<file path="src/rtl/display_pkg.sv">
// Shared types for the display frame scheduler: FSM states, latched frame geometry,
// and a widening add so that line/frame totals never wrap.
package display_pkg;

  localparam int W = 10;

  typedef enum logic [2:0] {
    S_IDLE     = 3'd0,
    S_WAIT_BUF = 3'd1,
    S_LOAD     = 3'd2,
    S_ACTIVE   = 3'd3,
    S_HBLANK   = 3'd4,
    S_VBLANK   = 3'd5,
    S_END      = 3'd6
  } state_t;

  typedef struct packed {
    logic [W-1:0] hb;
    logic [W-1:0] vb;
    logic [W-1:0] aip;
    logic [W-1:0] ail;
  } size_t;

  function automatic logic [W:0] add_ext(input logic [W-1:0] a, input logic [W-1:0] b);
    return {1'b0, a} + {1'b0, b};
  endfunction

endpackage

</file>
<file path="src/rtl/display_pos_counter.sv">
// Pixel/line position counter pair. Counters are one bit wider than the size fields so
// blanking positions past the active area never alias back onto it.
module display_pos_counter #(
  parameter int W = 10
) (
  input  logic       clk,
  input  logic       rst_n,
  input  logic       i_clear,
  input  logic       i_en,
  input  logic [W:0] i_line_len,
  input  logic [W:0] i_frame_len,
  output logic [W:0] o_pixel,
  output logic [W:0] o_line,
  output logic       o_line_end,
  output logic       o_frame_end
);

  localparam logic [W:0] L_ONE = {{W{1'b0}}, 1'b1};

  logic [W:0] r_pixel;
  logic [W:0] r_line;

  assign o_line_end  = (r_pixel == i_line_len - L_ONE);
  assign o_frame_end = o_line_end && (r_line == i_frame_len - L_ONE);
  assign o_pixel     = r_pixel;
  assign o_line      = r_line;

  // The line count parks on its last value at frame end; LOAD clears it for the next frame.
  always_ff @(posedge clk or negedge rst_n) begin
    if (!rst_n) begin
      r_pixel <= '0;
      r_line  <= '0;
    end else if (i_clear) begin
      r_pixel <= '0;
      r_line  <= '0;
    end else if (i_en) begin
      if (o_line_end) begin
        r_pixel <= '0;
        if (!o_frame_end) r_line <= r_line + L_ONE;
      end else begin
        r_pixel <= r_pixel + L_ONE;
      end
    end
  end

endmodule

</file>
<file path="src/rtl/display_frame_sched.sv">
// Frame scheduler: picks a full ping-pong buffer, runs frame timing from the latched
// blanking/active sizes, and releases the buffer when the frame ends.
module display_frame_sched
  import display_pkg::*;
#(
  parameter int W = display_pkg::W
) (
  input  logic         clk,
  input  logic         reset,
  input  logic         Start,
  input  logic [W-1:0] HBOut_PD,
  input  logic [W-1:0] VBOut_PD,
  input  logic [W-1:0] AIPOut_PD,
  input  logic [W-1:0] AILOut_PD,
  input  logic         Buf0Empty,
  input  logic         Buf1Empty,
  output logic         BufSel,
  output logic         BufDone,
  output logic         CSDisplay,
  output logic         readFrame,
  output logic         FrameReadResetLine,
  output logic         FrameReadIncLine,
  output logic [W-1:0] PixelCnt,
  output logic [W-1:0] LineCnt,
  output logic         FrameDone,
  output logic         Underrun,
  output logic         CfgErr,
  output logic [2:0]   o_dbg_state
);

  localparam logic [W:0] L_ONE = {{W{1'b0}}, 1'b1};

  state_t     r_state;
  state_t     w_next;
  state_t     w_eol_next;
  size_t      r_size;
  logic       r_pick;
  logic       r_buf_sel;
  logic       r_last_sel;
  logic       r_underrun;
  logic       r_cfg_err;
  logic       r_frame_seen;

  logic       w_cfg_err;
  logic       w_alt_full;
  logic       w_same_full;
  logic [W:0] w_line_len;
  logic [W:0] w_frame_len;
  logic [W:0] w_pixel;
  logic [W:0] w_line;
  logic       w_line_end;
  logic       w_frame_end;
  logic       w_pix_last_act;
  logic       w_more_lines;
  logic       w_cnt_en;

  assign w_cfg_err      = (AIPOut_PD == '0) || (AILOut_PD == '0);
  // lastSel starts at 1, so the "other" buffer on the first frame is buffer 0.
  assign w_alt_full     = r_last_sel ? !Buf0Empty : !Buf1Empty;
  assign w_same_full    = r_last_sel ? !Buf1Empty : !Buf0Empty;
  assign w_line_len     = add_ext(r_size.aip, r_size.hb);
  assign w_frame_len    = add_ext(r_size.ail, r_size.vb);
  assign w_pix_last_act = (w_pixel == ({1'b0, r_size.aip} - L_ONE));
  assign w_more_lines   = (w_line < ({1'b0, r_size.ail} - L_ONE));
  assign w_cnt_en       = (r_state == S_ACTIVE) || (r_state == S_HBLANK) || (r_state == S_VBLANK);
  assign w_eol_next     = w_more_lines ? S_ACTIVE : ((r_size.vb == '0) ? S_END : S_VBLANK);

  display_pos_counter #(.W(W)) u_pos (
    .clk         (clk),
    .rst_n       (reset),
    .i_clear     (r_state == S_LOAD),
    .i_en        (w_cnt_en),
    .i_line_len  (w_line_len),
    .i_frame_len (w_frame_len),
    .o_pixel     (w_pixel),
    .o_line      (w_line),
    .o_line_end  (w_line_end),
    .o_frame_end (w_frame_end)
  );

  always_ff @(posedge clk or negedge reset) begin
    if (!reset) r_state <= S_IDLE;
    else        r_state <= w_next;
  end

  always_comb begin
    w_next = r_state;
    case (r_state)
      S_IDLE:     if (Start && !w_cfg_err) w_next = S_WAIT_BUF;
      S_WAIT_BUF: begin
        if (!Start || w_cfg_err)        w_next = S_IDLE;
        else if (w_alt_full || w_same_full) w_next = S_LOAD;
      end
      S_LOAD:     w_next = S_ACTIVE;
      S_ACTIVE:   if (w_pix_last_act) w_next = (r_size.hb == '0) ? w_eol_next : S_HBLANK;
      S_HBLANK:   if (w_line_end) w_next = w_eol_next;
      S_VBLANK:   if (w_frame_end) w_next = S_END;
      S_END:      w_next = Start ? S_WAIT_BUF : S_IDLE;
      default:    w_next = S_IDLE;
    endcase
  end

  always_comb begin
    CSDisplay          = 1'b0;
    readFrame          = 1'b0;
    FrameReadResetLine = 1'b0;
    FrameReadIncLine   = 1'b0;
    BufDone            = 1'b0;
    FrameDone          = 1'b0;
    case (r_state)
      S_LOAD:   FrameReadResetLine = 1'b1;
      S_ACTIVE: begin
        CSDisplay        = 1'b1;
        readFrame        = 1'b1;
        FrameReadIncLine = w_pix_last_act;
      end
      S_HBLANK: CSDisplay = 1'b1;
      S_END: begin
        BufDone   = 1'b1;
        FrameDone = 1'b1;
      end
      default: ;
    endcase
  end

  always_ff @(posedge clk or negedge reset) begin
    if (!reset) begin
      r_size       <= '0;
      r_pick       <= 1'b0;
      r_buf_sel    <= 1'b0;
      r_last_sel   <= 1'b1;
      r_underrun   <= 1'b0;
      r_cfg_err    <= 1'b0;
      r_frame_seen <= 1'b0;
    end else begin
      r_cfg_err <= w_cfg_err;
      if (r_state == S_WAIT_BUF && Start && !w_cfg_err) begin
        if (w_alt_full)       r_pick <= ~r_last_sel;
        else if (w_same_full) r_pick <= r_last_sel;
        else if (r_frame_seen) r_underrun <= 1'b1;
      end
      if (r_state == S_LOAD) begin
        r_buf_sel <= r_pick;
        r_size    <= '{hb: HBOut_PD, vb: VBOut_PD, aip: AIPOut_PD, ail: AILOut_PD};
      end
      if (r_state == S_END) begin
        r_last_sel   <= r_buf_sel;
        r_frame_seen <= 1'b1;
      end
    end
  end

  assign BufSel      = r_buf_sel;
  assign Underrun    = r_underrun;
  assign CfgErr      = r_cfg_err;
  assign PixelCnt    = w_pixel[W-1:0];
  assign LineCnt     = w_line[W-1:0];
  assign o_dbg_state = r_state;

endmodule

</file>
<file path="config.mk">
export PLATFORM = ihp-sg13g2
export DESIGN_NAME = display_frame_sched
export DESIGN_NICKNAME = d
export VERILOG_FILES = /design/src/rtl/display_pkg.sv /design/src/rtl/display_pos_counter.sv /design/src/rtl/display_frame_sched.sv
export SDC_FILE = /design/constraint.sdc
export NUM_CORES = 1
export LEC_CHECK = 0
export ABC_AREA = 1
export BUFFER_PORTS_ARGS = -buffer_cell sg13g2_buf_4
export CAP_MARGIN = 20
export CORE_ASPECT_RATIO = 1.4
export CORE_MARGIN = 20
export CORE_UTILIZATION = 46
export CTS_CLUSTER_SIZE = 8
export DETAILED_ROUTE_END_ITERATION = 8
export PLACE_DENSITY = 0.66
export SLEW_MARGIN = 20
export SYNTH_ARGS = -nofsm -noshare
export SYNTH_HDL_FRONTEND = slang
export SYNTH_SLANG_ARGS = --single-unit
</file>
<file path="constraint.sdc">
create_clock -name clk -period 5 [get_ports clk]
set_input_delay 1 -clock clk [delete_from_list [all_inputs] [get_ports clk]]
set_output_delay 1 -clock clk [all_outputs]
set_load 0.05 [all_outputs]
</file>
==> results by stage, run 1 <==
Run status:
- The run finished, with violations left.
- The checks that failed: max-fanout violations.

Synth:
- The synthesized net count is 748.
- The average instance area after synthesis is 13.3 um^2.
- Sequential elements use 37.3% of the synthesized area.
- The cell area that synthesis handed to floorplanning was 9320 um^2.
- The count of warnings emitted by yosys is 1.
- The netlist uses 32 different library cells.
- The most instantiated flip-flop cell in the synthesis netlist is sg13g2_dfrbpq_1.
- The synthesized design contains 71 register bits.
- Synthesis produced a netlist whose cell count is 703.

Hold path:
- The worst hold path passes through 2 cells.
- The worst hold-check path type is flop to flop.

Clocking:
- The hold buffer count at CTS is 0.
- Gates resized during post-CTS repair numbered 0.
- The H-tree depth is 4.
- After clock tree synthesis, the clock-pin slew on the worst setup and hold paths is 0.03 ns.
- The TritonCTS clock tree is done.
- Clock tree synthesis selected as its root buffer the cell sg13g2_buf_8.
- The number of buffers added by the clock tree synthesis step is 17.
- The worst-case clock buffer depth is 2.
- The clock latency on the worst-skew pair is 0.30 ns.
- Post-CTS timing repair inserted 0 buffers for setup.
- The number of clock sinks seen by CTS is 71.

Final layout:
- The number of inserted filler cells in the final layout is 1,110.
- The area used by sequential logic in the layout is 3480 um^2.
- The antenna cell count is 0.
- Of the cells placed in the final design, the portion with a size suffix greater than 1 is 16.4%.
- The number of nets in the layout is 832.
- The multi-input gate area in the final layout is 5020 um^2.
- From synthesis to final layout, the design area changed by 18.6%.

Worst setup path:
- The critical path capture point type is a primary output.
- The worst setup path category is flop to primary output.
- Traced cell by cell, the critical path runs through nor2_1 -> nand2_1 -> nor2_1 -> inv_1 -> nor2_1 -> inv_1 -> nor2_1 -> inv_1 -> nor3_1 -> nand2b_1 -> xnor2_1 -> nand4_1 -> a21o_1 -> nor2b_1 -> buf_4.
- For this design, the slowest cell found on the critical path is sg13g2_dfrbpq_1.
- The critical path startpoint category is a flop.
- At the worst endpoint, the required time is 4.00 ns.
- The critical path contains buffers and inverters numbering 4 combined.
- The number of cells on the worst reg-to-reg path is 20.
- The cell occurring most often along the worst timing path is sg13g2_nor2_1.
- The worst path arrival time is 2.05 ns.
- The highest fanout seen on the critical path is 5.
- The critical path runs through a total of 15 cells.
- The worst stage delay on the critical path is 0.22 ns.
- Grouping stages by cell kind, the critical path spends the most delay in simple AND/OR/NAND/NOR gates.

Global routing:
- The pin count of the biggest net entering global routing is 17.
- Global routing consumed, over all layers together, 7.85% of the routing resources.
- After global routing the overflow that remains totals 0.
- The first global-routing pass estimated 29,200 um of wire.
- The number of antenna violations at the first check in global routing came to 0.
- The number of global-route vias before repair came to 4,468.

Die:
- The die extent in y is 208 um.
- The floorplan row count is 43.
- The count of pins on the block boundary is 77.
- The die is 160 um wide.
- The tapcell count is 0.
- The total die area is 33,400 um^2.
- For this configuration, the core starts out at a cell density of 47.8%.
- The area of the core is 19,500 um^2.

Timing:
- The summed negative setup slack over all endpoints is 0 ns.
- The max-slew violation total from the final report is 0.
- The worst relative slew slack is 85.0%.
- Setup repair after global routing left no endpoint under its margin.
- Counting I/O delays and the setup requirement, the final critical path takes 3.05 ns.
- The slew at the pin closest to its max-slew limit is 0.377 ns.
- The max-fanout violation count is 1.
- On the final layout, the worst hold slack is 0.282 ns.
- The worst clock skew is 0.00646 ns.
- Timing would allow up to 328 MHz.
- The final worst-path cycle share is 61.0%.
- Setup violations remaining at the end of the flow were counted as 0.
- The final hold violation count is 0.

Drt:
- The count of nets left with antenna violations once routing finished came out at 0.
- The detailed router placed 4,538 vias in this run.
- The first-pass detailed-route iteration total is 4.
- In the routed design, unresolved DRC markers number 0.
- The detailed-route wire length is 18,700 um.
- The count of routing violations after the opening detailed-route iteration is 229.
- The post-detailed-route wirelength per cell is 23.6 um.
- The per-cell via count in the routed design is 5.72.

Placement:
- The post-DP HPWL is 15,400 um.
- Buffers placed on the I/O ports in this run total 76.
- The congestion estimate from routability-driven global placement came to 0.540.

Power and ir drop:
- VDD sags by at most 6.09 mV.
- The power per cell area is 323 nW/um^2.
- The leakage dissipation is 596 nW.

Job:
- The tool flagged a number of max-cap violations equal to 0.
-- worst register-to-register path: cells and delay by family (launching register included) --
kind                      cells  stage delay, ns
and+or+nand+nor              16            1.47
xor gates and xnor gates      1            0.16
DFF                           1            0.24
buffers and inverters         1            0.20
AOI/OAI and AO/OA             2            0.43
-- power breakdown --
part           internal (mW)  switching [mW]
logic                  0.748           0.918
registers               1.06           0.156
clock network          0.484           0.208
-- synthesized netlist by cell type, types with 21 or more instances --
cell	number	area [um^2]
sg13g2_nor2_1	83	602
sg13g2_dfrbpq_1	71	3480
sg13g2_a21oi_1	36	327
sg13g2_nand2_1	106	769
sg13g2_inv_1	83	452
sg13g2_buf_1	29	210
sg13g2_nand3_1	41	372
sg13g2_xnor2_1	58	842
sg13g2_o21ai_1	25	227
sg13g2_nor3_1	21	191
sg13g2_nand2b_1	23	209
sg13g2_nand2_2	31	337
-- final timing paths --
path	slack [ns]	to	start
min in group asynchronous	0.90	u_pos.o_line[0]$_DFFE_PN0P_	reset
hold reg to reg	0.28	Underrun$_DFFE_PN0P_	Underrun$_DFFE_PN0P_
setup reg to reg	2.39	u_pos.o_line[4]$_DFFE_PN0P_	r_size[11]$_DFFE_PN0P_
setup / recovery	1.95	FrameReadIncLine	r_size[11]$_DFFE_PN0P_
max in group asynchronous	3.27	r_size[33]$_DFFE_PN0P_	reset
hold / removal	0.28	Underrun$_DFFE_PN0P_	Underrun$_DFFE_PN0P_
-- logic make-up after synthesis --
logic type	synth area share, %
simple gates	32.0
buf+inv	8.77
xor+xnor	11.4
flops	37.3
compound gates	7.21
mux	3.33
-- sequential cells by signal (all words and copies together) (netlist names) --
register and count:
Underrun 1, u_pos.o_pixel 11, r_frame_seen 1, CfgErr 1, r_pick 1, BufSel 1
u_pos.o_line 11, o_dbg_state 3, r_size 40, r_last_sel 1
-- metal layers --
metal | up-vias | share of wire (%) | wire, um | global-route usage [%]
Metal5 | - | 0 | 0 | 0
Metal4 | 0 | 3.9 | 725 | 0.139
Metal3 | 108 | 37 | 6890 | 10.1
Metal2 | 1972 | 59 | 11100 | 22.9
Metal1 | 2458 | - | - | -
-- final cells by class --
class | count | share of cell area [%]
Clock buffer | 17 | 6.78
Clock inverter | 9 | 0.443
Inverter | 84 | 4.16
Multi-Input combinational cell | 511 | 45.4
Sequential cell | 71 | 31.5
Timing Repair Buffer | 102 | 11.7
-- metrics by stage --
step                setup WS (ns)  instances  area [um^2]  power, mW  util, %
floorplan                    2.37        703         9320       2.56        -
global placement             2.32        768        10200       2.83     52.5
detailed placement           2.23        768        10200       2.88     52.5
CTS                          1.89        794        11000       3.58     56.6
global route                 1.67        794        11000       3.81     56.6
finish                       1.95        794        11000       3.57     56.6
-- cell usage in the layout (no fill, tap or decap) --
cell type | Yosys | layout
sg13g2_a21o_1 | 5 | 5
sg13g2_nor4_1 | 10 | 10
sg13g2_buf_1 | 29 | 26
sg13g2_nor2_1 | 83 | 83
sg13g2_nor2b_1 | 7 | 7
sg13g2_a21oi_1 | 36 | 36
sg13g2_and2_1 | 4 | 4
sg13g2_a22oi_1 | 1 | 1
sg13g2_o21ai_1 | 25 | 25
sg13g2_nand2_1 | 106 | 106
sg13g2_nor2_2 | 2 | 2
sg13g2_buf_8 | 4 | 1
sg13g2_mux2_1 | 16 | 16
sg13g2_nand4_1 | 11 | 11
sg13g2_nor2b_2 | 1 | 1
sg13g2_inv_2 | 1 | 1
sg13g2_nand2_2 | 31 | 31
sg13g2_a221oi_1 | 2 | 2
sg13g2_xnor2_1 | 58 | 58
sg13g2_dfrbpq_1 | 71 | 71
sg13g2_or2_1 | 1 | 1
sg13g2_buf_16 | 0 | 16
sg13g2_buf_4 | 3 | 76
sg13g2_xor2_1 | 15 | 15
sg13g2_nor3_1 | 21 | 21
sg13g2_and3_1 | 7 | 7
sg13g2_nand2b_1 | 23 | 23
sg13g2_a21oi_2 | 1 | 1
sg13g2_inv_1 | 83 | 92
sg13g2_mux2_2 | 1 | 1
sg13g2_nand3b_1 | 3 | 3
sg13g2_nand3_1 | 41 | 41
(Power assumes the default switching activity.)
==> run 2: changes to the inputs <==
- ABC_AREA: 1 -> 0
- PLACE_DENSITY: 0.66 -> 0.68
- clock period: 5 -> 2.72 ns (I/O delays scaled with it)
==> results by stage, run 2 <==
Job:
- The max-capacitance violation count was 0 (unchanged).

Die:
- The total die area is 38,400 um^2 (+15%).
- The x dimension of the die is 171 um (+7.0%).
- The floorplan row count is 47 (+9.3%).
- The die extent in y is 224 um (+7.5%).
- The starting density of the core is 47.8% (+0.048 points).
- The tapcell count came to 0 (unchanged).
- The count of pins on the block boundary was 77 (unchanged).
- The area of the core is 23,300 um^2 (+19%).

Synth:
- sg13g2_dfrbpq_1 takes more of the synthesized area than any other cell.
- Sorting the synthesized cells by how often they occur yields 83 x sg13g2_nor2_1, 81 x sg13g2_o21ai_1, 79 x sg13g2_buf_1.
- The count of warnings emitted by yosys is 1 (unchanged).
- The flop and latch count out of synthesis came to 71 (unchanged).
- The most used flip-flop cell after synthesis is sg13g2_dfrbpq_1.
- In the post-synthesis netlist, the biggest area contributors are sg13g2_dfrbpq_1 31%, sg13g2_xnor2_1 7.0%, sg13g2_mux2_1 6.8%.
- The area share of the leading cell type in the synthesized netlist is 31.3% (-6.1 points).
- The cell count after synthesis came to 840 (+19%).
- The synthesized net count came to 885 (+18%).
- The sequential area share after synthesis is 31.3% (-6.1 points).
- The most numerous cell in the Yosys netlist is sg13g2_nor2_1.
- The total standard cell area after synthesis is 11,100 um^2 (+19%).
- The count of different cell masters after synthesis was 35 (+9.4%).
- The average instance area after synthesis is 13.2 um^2 (about the same).

Clocking:
- The H-tree depth is 4 (unchanged).
- The number of clock sinks seen by CTS is 71 (unchanged).
- The clock edge transition at the registers on the reported setup and hold paths is 0.03 ns (about the same).
- The worst-case clock buffer depth is 2 (unchanged).
- TritonCTS built the clock tree.
- The number of buffers added by the clock tree synthesis step came to 17 (unchanged).
- The clock latency on the worst-skew pair came to 0.31 ns (about the same).
- The root buffer cell is sg13g2_buf_8.

Final layout:
- The number of nets in the layout is 941 (+13%).
- The register ranked first by flip-flop count is r_size.
- The number of inserted filler cells in the final layout is 1,321 (+19%).
- The number of flip-flops under the largest register name is 40 (unchanged).
- The most common cell after layout, fill and taps aside is sg13g2_nor2_1.
- In the layout the commonest cells are 83 x sg13g2_nor2_1, 81 x sg13g2_o21ai_1, 76 x sg13g2_buf_4, 71 x sg13g2_dfrbpq_1, 69 x sg13g2_nand2_1.
- The fraction of layout cells with a size suffix above 1 was 12.1% (-4.3 points).
- The antenna cell count is 0 (unchanged).
- The area growth from synthesis to layout is 13.6%.

Drt:
- The total Metal3 wirelength after detailed routing is 8800 um (+28%).
- The remaining design rule violation count is 0 (unchanged).
- The total number of vias is 6,025 (+33%).
- The count of routing violations after the opening detailed-route iteration came to 407 (+78%).
- The post-route antenna net violation count came to 0 (unchanged).
- The post-detailed-route wirelength per cell is 26.9 um (+14%).
- The detailed-route wire length was 24,200 um (+29%).
- The per-cell via count in the routed design is 6.67 (+17%).
- The first-pass detailed-route iteration total was 4 (unchanged).
- The sum of routed wire segments on Metal2 is 13,800 um (+24%).
- The wire length on Metal4 is 1620 um (+120%).

Hold path:
- The worst hold-check path type is flop to flop.

Power and ir drop:
- The maximum resistive drop on vdd is 7.68 mV (+26%).
- The power per cell area was 214 nW/um^2 (-34%).
- The leakage dissipation is 742 nW (+24%).

Timing:
- The max-slew violation total from the final report is 0 (unchanged).
- Setup repair after global routing left no endpoint under its margin.
- The final worst-path cycle share is 94.6%.
- The slew at the pin closest to its max-slew limit is 0.409 ns (+0.0326 ns).
- The worst clock skew was 0.0154 ns (+0.00897 ns).
- The worst relative slew slack is 83.7% (-1.3 points).
- The final hold violation count is 0 (unchanged).
- The shortest clock period the worst path allows after layout is 2.57 ns.
- The summed negative setup slack over all endpoints is 0 ns (unchanged).
- The max-fanout violation count came to 1 (unchanged).
- The maximum frequency from static timing analysis is 389 MHz.
- The final setup violation count is 0 (unchanged).
- The worst hold slack across all endpoints came to 0.284 ns (+0.00135 ns).

Run status:
- The flow ran to the end, but the final reports show violations.
- The checks that failed: max-fanout violations.

Placement:
- The post-DP HPWL is 19,700 um (+28%).
- The placer congestion estimate is 0.496 (-8.3%).
- The number of input and output port buffers inserted is 76 (unchanged).

Global routing:
- The number of antenna violations at the first check in global routing is 0 (unchanged).
- The pin count of the biggest net entering global routing is 17 (unchanged).
- The remaining global-route overflow is 0 (unchanged).
- The wire length of the first global-routing pass was 37,700 um (+29%).
- The number of global-route vias before repair is 5,662 (+27%).
- The global-route usage over all layers came to 8.53% (+0.68 points).

Worst setup path:
- The worst setup path category is flop to primary output.
- The critical path capture point type is a primary output.
- The highest fanout seen on the critical path is 6 (+1).
- The critical path startpoint category is a flop.
- The required time at the endpoint of the critical path is 2.18 ns (-1.82 ns).
- The worst path arrival time is 2.03 ns (-0.02 ns).
==> run 2: cell count changes in the layout (fill, tap and decap cells not counted), sizes merged, moves of 15 or more <==
cell	previous run	this run
a221oi	2	17
a22oi	1	21
and2	4	20
buf	119	152
inv	93	55
mux2	17	42
nand2	137	69
nand3	41	24
nor2b	8	23
o21ai	25	81
==> run 2: power by group <==
group	total [mW]	internal (mW)	switching [mW]
sequential	1.37	1.37	0.000256
clock	1.27	0.890	0.380
combinational	0.0589	0.0334	0.0254
==> run 2: final cells by class <==
| cell class | instances | area [um^2] | share of cell area, % |
|---|---|---|---|
| multi-input cells | 625 | 6580 | 52.0 |
| flip-flops and latches | 71 | 3480 | 27.5 |
| repair buffers | 135 | 1540 | 12.2 |
| clock buffers | 17 | 749 | 5.93 |
| inverters | 46 | 252 | 1.99 |
| clock inverters | 9 | 49.0 | 0.387 |
==> run 2: worst paths after layout <==
check	slack, ns	cells after the start	endpoint	startpoint
worst min-delay path	0.28	2	r_last_sel$_DFFE_PN1P_	r_last_sel$_DFFE_PN1P_
worst max-delay path	0.15	10	FrameReadIncLine	r_size[11]$_DFFE_PN0P_
max in group asynchronous	1.61	4	r_size[7]$_DFFE_PN0P_	reset
worst max register to register	0.20	12	u_pos.o_line[0]$_DFFE_PN0P_	r_size[19]$_DFFE_PN0P_
worst min register to register	0.28	2	r_last_sel$_DFFE_PN1P_	r_last_sel$_DFFE_PN1P_
min in group asynchronous	0.47	1	r_size[14]$_DFFE_PN0P_	reset
==> run 2: kinds of logic after synthesis <==
group,Yosys count,share of synthesized area [%]
AOI/OAI and AO/OA,173,15.7
and+or+nand+nor,333,26.3
muxes,42,6.85
xor gates and xnor gates,77,10.0
DFF,71,31.3
buffers and inverters,144,9.80
==> run 2: critical path: stages, from the launching register on <==
cell and delay (ns):
sg13g2_dfrbpq_1 0.21, sg13g2_buf_1 0.12, sg13g2_buf_1 0.15, sg13g2_or4_1 0.25, sg13g2_nor4_1 0.19, sg13g2_nand2_1 0.13
sg13g2_nor4_1 0.15, sg13g2_a221oi_1 0.09, sg13g2_nor3_2 0.17, sg13g2_and2_1 0.13, sg13g2_buf_4 0.12
==> run 2: routing by layer <==
metal	GRT usage, %	share of wire (%)	vias to the layer above
Metal5	0	0.012	-
Metal4	0.541	6.7	2
Metal3	10.6	36	248
Metal2	24.4	57	2762
Metal1	-	-	3013
==> run 2: timing repair <==
action                     in CTS  in global routing
setup buffers                   0                  3
setup endpoints to repair       0                  5
hold buffers                    0                  0
resized for setup               0                  2
==> run 2: through the flow <==
stage	cells	util [%]	cell area, um^2	setup slack (ns)	total power [mW]
2_1_floorplan	840	-	11100	0.584	1.39
3_3_place_gp	874	50.7	11800	0.314	1.44
3_5_place_dp	874	50.7	11800	0.193	1.44
4_1_cts	900	54.1	12600	0.0302	2.72
5_1_grt	903	54.3	12600	0.0123	2.78
6_report	903	54.3	12600	0.147	2.70
==> run 3: changes to the inputs <==
- BUFFER_PORTS_ARGS: -buffer_cell sg13g2_buf_4 -> -buffer_cell sg13g2_buf_2
==> results by stage, run 3 (synthesized netlist as in run 2, its figures left out) <==
Global routing:
- The pin count of the biggest net entering global routing is 17 (unchanged).
- The wire length of the first global-routing pass is 35,900 um (-4.7%).
- The global-route usage over all layers is 8.18% (-0.35 points).
- The number of global-route vias before repair is 5,418 (-4.3%).
- The remaining global-route overflow is 0 (unchanged).
- The number of antenna violations at the first check in global routing came to 0 (unchanged).

Timing:
- The maximum frequency from static timing analysis is 401 MHz (+3.1%).
- The max-fanout violation count came to 1 (unchanged).
- The final setup violation count is 0 (unchanged).
- The summed negative setup slack over all endpoints is 0 ns (unchanged).
- The max-slew violation total from the final report is 0 (unchanged).
- The slew at the pin closest to its max-slew limit is 0.418 ns (+0.00892 ns).
- The final hold violation count was 0 (unchanged).
- The worst clock skew came to 0.00434 ns (-0.0111 ns).
- Setup repair after global routing left no endpoint under its margin.
- The setup slack after layout came to 0.225 ns (+0.0780 ns).
- The worst relative slew slack came to 83.3% (-0.36 points).
- The worst hold slack across all endpoints is 0.284 ns (-0.000219 ns).
- The shortest clock period the worst path allows after layout is 2.49 ns (-0.0780 ns).
- The final worst-path cycle share came to 91.7% (-2.9 points).

Final layout:
- The number of nets in the layout is 942 (+0.11%).
- Relative to the synthesized area, the layout overhead comes to 10.2%.
- The register ranked first by flip-flop count is r_size.
- The fraction of layout cells with a size suffix above 1 is 12.2% (+0.097 points).
- The antenna cell count is 0 (unchanged).
- The most common cell after layout, fill and taps aside is sg13g2_nor2_1.
- The number of flip-flops under the largest register name is 40 (unchanged).
- The post-layout utilization of the core is 52.7% (-1.7 points).
- The library cells used most frequently in the layout, excluding fill and tap cells, are 83 x sg13g2_nor2_1, 81 x sg13g2_o21ai_1, 79 x sg13g2_buf_2, 71 x sg13g2_dfrbpq_1, 69 x sg13g2_nand2_1.

Worst setup path:
- STA classifies the critical path startpoint as a flop.
- The highest fanout seen on the critical path is 8 (+2).
- The critical path is of the flop to flop type.
- The category of cells accounting for the largest share of critical-path delay is simple AND/OR/NAND/NOR gates.
- Walking the worst path, the cells encountered are xor2_1 -> xor2_1 -> xnor2_1 -> nor3_2 -> nor4_2 -> nand4_1 -> nor4_2 -> and4_1 -> nand2_1 -> a22oi_1 -> buf_1 -> a22oi_1.
- The worst setup path is captured at a flop.
- The required time at the endpoint of the critical path is 2.88 ns (+0.70 ns).
- The number of buffers and inverters on the critical path came to 1 (-2).
- The worst stage delay on the critical path came to 0.26 ns (about the same).
- The worst path arrival time came to 2.66 ns (+0.63 ns).
- The slowest stage of the critical path belongs to the cell sg13g2_and4_1.

Clocking:
- The worst-case clock buffer depth is 2 (unchanged).
- The number of clock sinks seen by CTS is 71 (unchanged).
- The clock latency on the worst-skew pair was 0.30 ns (about the same).
- The number of buffers added by the clock tree synthesis step is 17 (unchanged).
- The H-tree depth is 4 (unchanged).
- The hold buffer count at CTS is 0 (unchanged).
- CTS placed an instance of sg13g2_buf_8 at the clock tree root.
- The TritonCTS clock tree is done.
- The clock edge transition at the registers on the reported setup and hold paths is 0.03 ns (about the same).

Die:
- The area of the core is 23,300 um^2 (unchanged).
- The starting density of the core is 47.8% (unchanged).
- The x dimension of the die was 171 um (unchanged).
- The total die area is 38,400 um^2 (unchanged).
- The die extent in y is 224 um (unchanged).
- The floorplan row count was 47 (unchanged).
- The count of pins on the block boundary came to 77 (unchanged).
- The tapcell count is 0 (unchanged).

Drt:
- The first-pass detailed-route iteration total is 5 (+1).
- The remaining design rule violation count is 0 (unchanged).
- The post-route antenna net violation count is 0 (unchanged).
- The count of routing violations after the opening detailed-route iteration is 337 (-17%).
- The per-cell via count in the routed design is 6.45 (-3.3%).
- The post-detailed-route wirelength per cell is 25.9 um (-3.5%).
- The total number of vias is 5,831 (-3.2%).
- The detailed-route wire length is 23,400 um (-3.4%).

Power and ir drop:
- The maximum resistive drop on vdd is 6.40 mV (-17%).
- The power consumption is 2.69 mW (-0.47%).
- The power per cell area is 219 nW/um^2 (+2.7%).
- The leakage dissipation was 747 nW (+0.70%).

Run status:
- The final reports fail on max-fanout violations.
- The run finished, with violations left.

Job:
- The max-capacitance violation count is 0 (unchanged).

Hold path:
- The worst hold-check path type is flop to flop.

Placement:
- The number of input and output port buffers inserted is 76 (unchanged).
- The placer congestion estimate was 0.496 (about the same).
- The worst setup slack after placement is 0.155 ns (-0.0379 ns).
- The post-DP HPWL is 18,700 um (-5.3%).
==> run 3: through the flow <==
stage / instances / instance area (um^2)
global route: 904 / 12300
floorplan: 840 / 11100
CTS: 901 / 12200
detailed placement: 875 / 11400
global placement: 875 / 11400
finish: 904 / 12300
==> run 3: worst min-delay path: stages (launching register included) <==
cell             delay (ns)
sg13g2_dfrbpq_1        0.18
sg13g2_inv_1           0.03
sg13g2_o21ai_1         0.04
==> run 3: layer usage <==
layer	up-vias	track usage, %	routed length [um]
Metal1	3019	-	-
Metal2	2591	23.4	13400
Metal3	221	10.6	8560
Metal4	0	0.0345	1520
Metal5	-	0	0
==> run 3: worst paths after layout <==
path / startpoint / endpoint / slack (ns) / depth (start not counted)
worst max register to register: r_size[19]$_DFFE_PN0P_ / u_pos.o_line[3]$_DFFE_PN0P_ / 0.23 / 12
worst min register to register: Underrun$_DFFE_PN0P_ / Underrun$_DFFE_PN0P_ / 0.28 / 2
worst max-delay path: r_size[19]$_DFFE_PN0P_ / u_pos.o_line[3]$_DFFE_PN0P_ / 0.23 / 12
min in group asynchronous: reset / r_size[32]$_DFFE_PN0P_ / 0.51 / 1
worst min-delay path: Underrun$_DFFE_PN0P_ / Underrun$_DFFE_PN0P_ / 0.28 / 2
max in group asynchronous: reset / r_size[37]$_DFFE_PN0P_ / 1.56 / 4
==> run 3: layout make-up <==
cell class                      count  area [um^2]
Clock buffer                       17          749
Clock inverter                      9         49.0
Fill cell                        1389        11000
Inverter                           46          252
Multi-Input combinational cell    625         6600
Sequential cell                    71         3480
Timing Repair Buffer              136         1130
==> run 3: what timing repair did <==
action | 4_1_cts | 5_1_grt
setup endpoints to repair | 0 | 11
setup buffers | 0 | 3
gates resized for setup | 0 | 4
endpoints found under the hold margin | 0 | 0
==> run 3: power by group <==
part,internal [mW],switching (mW)
Combinational,0.0198,0.0252
Clock,0.889,0.382
Sequential,1.37,0.000213
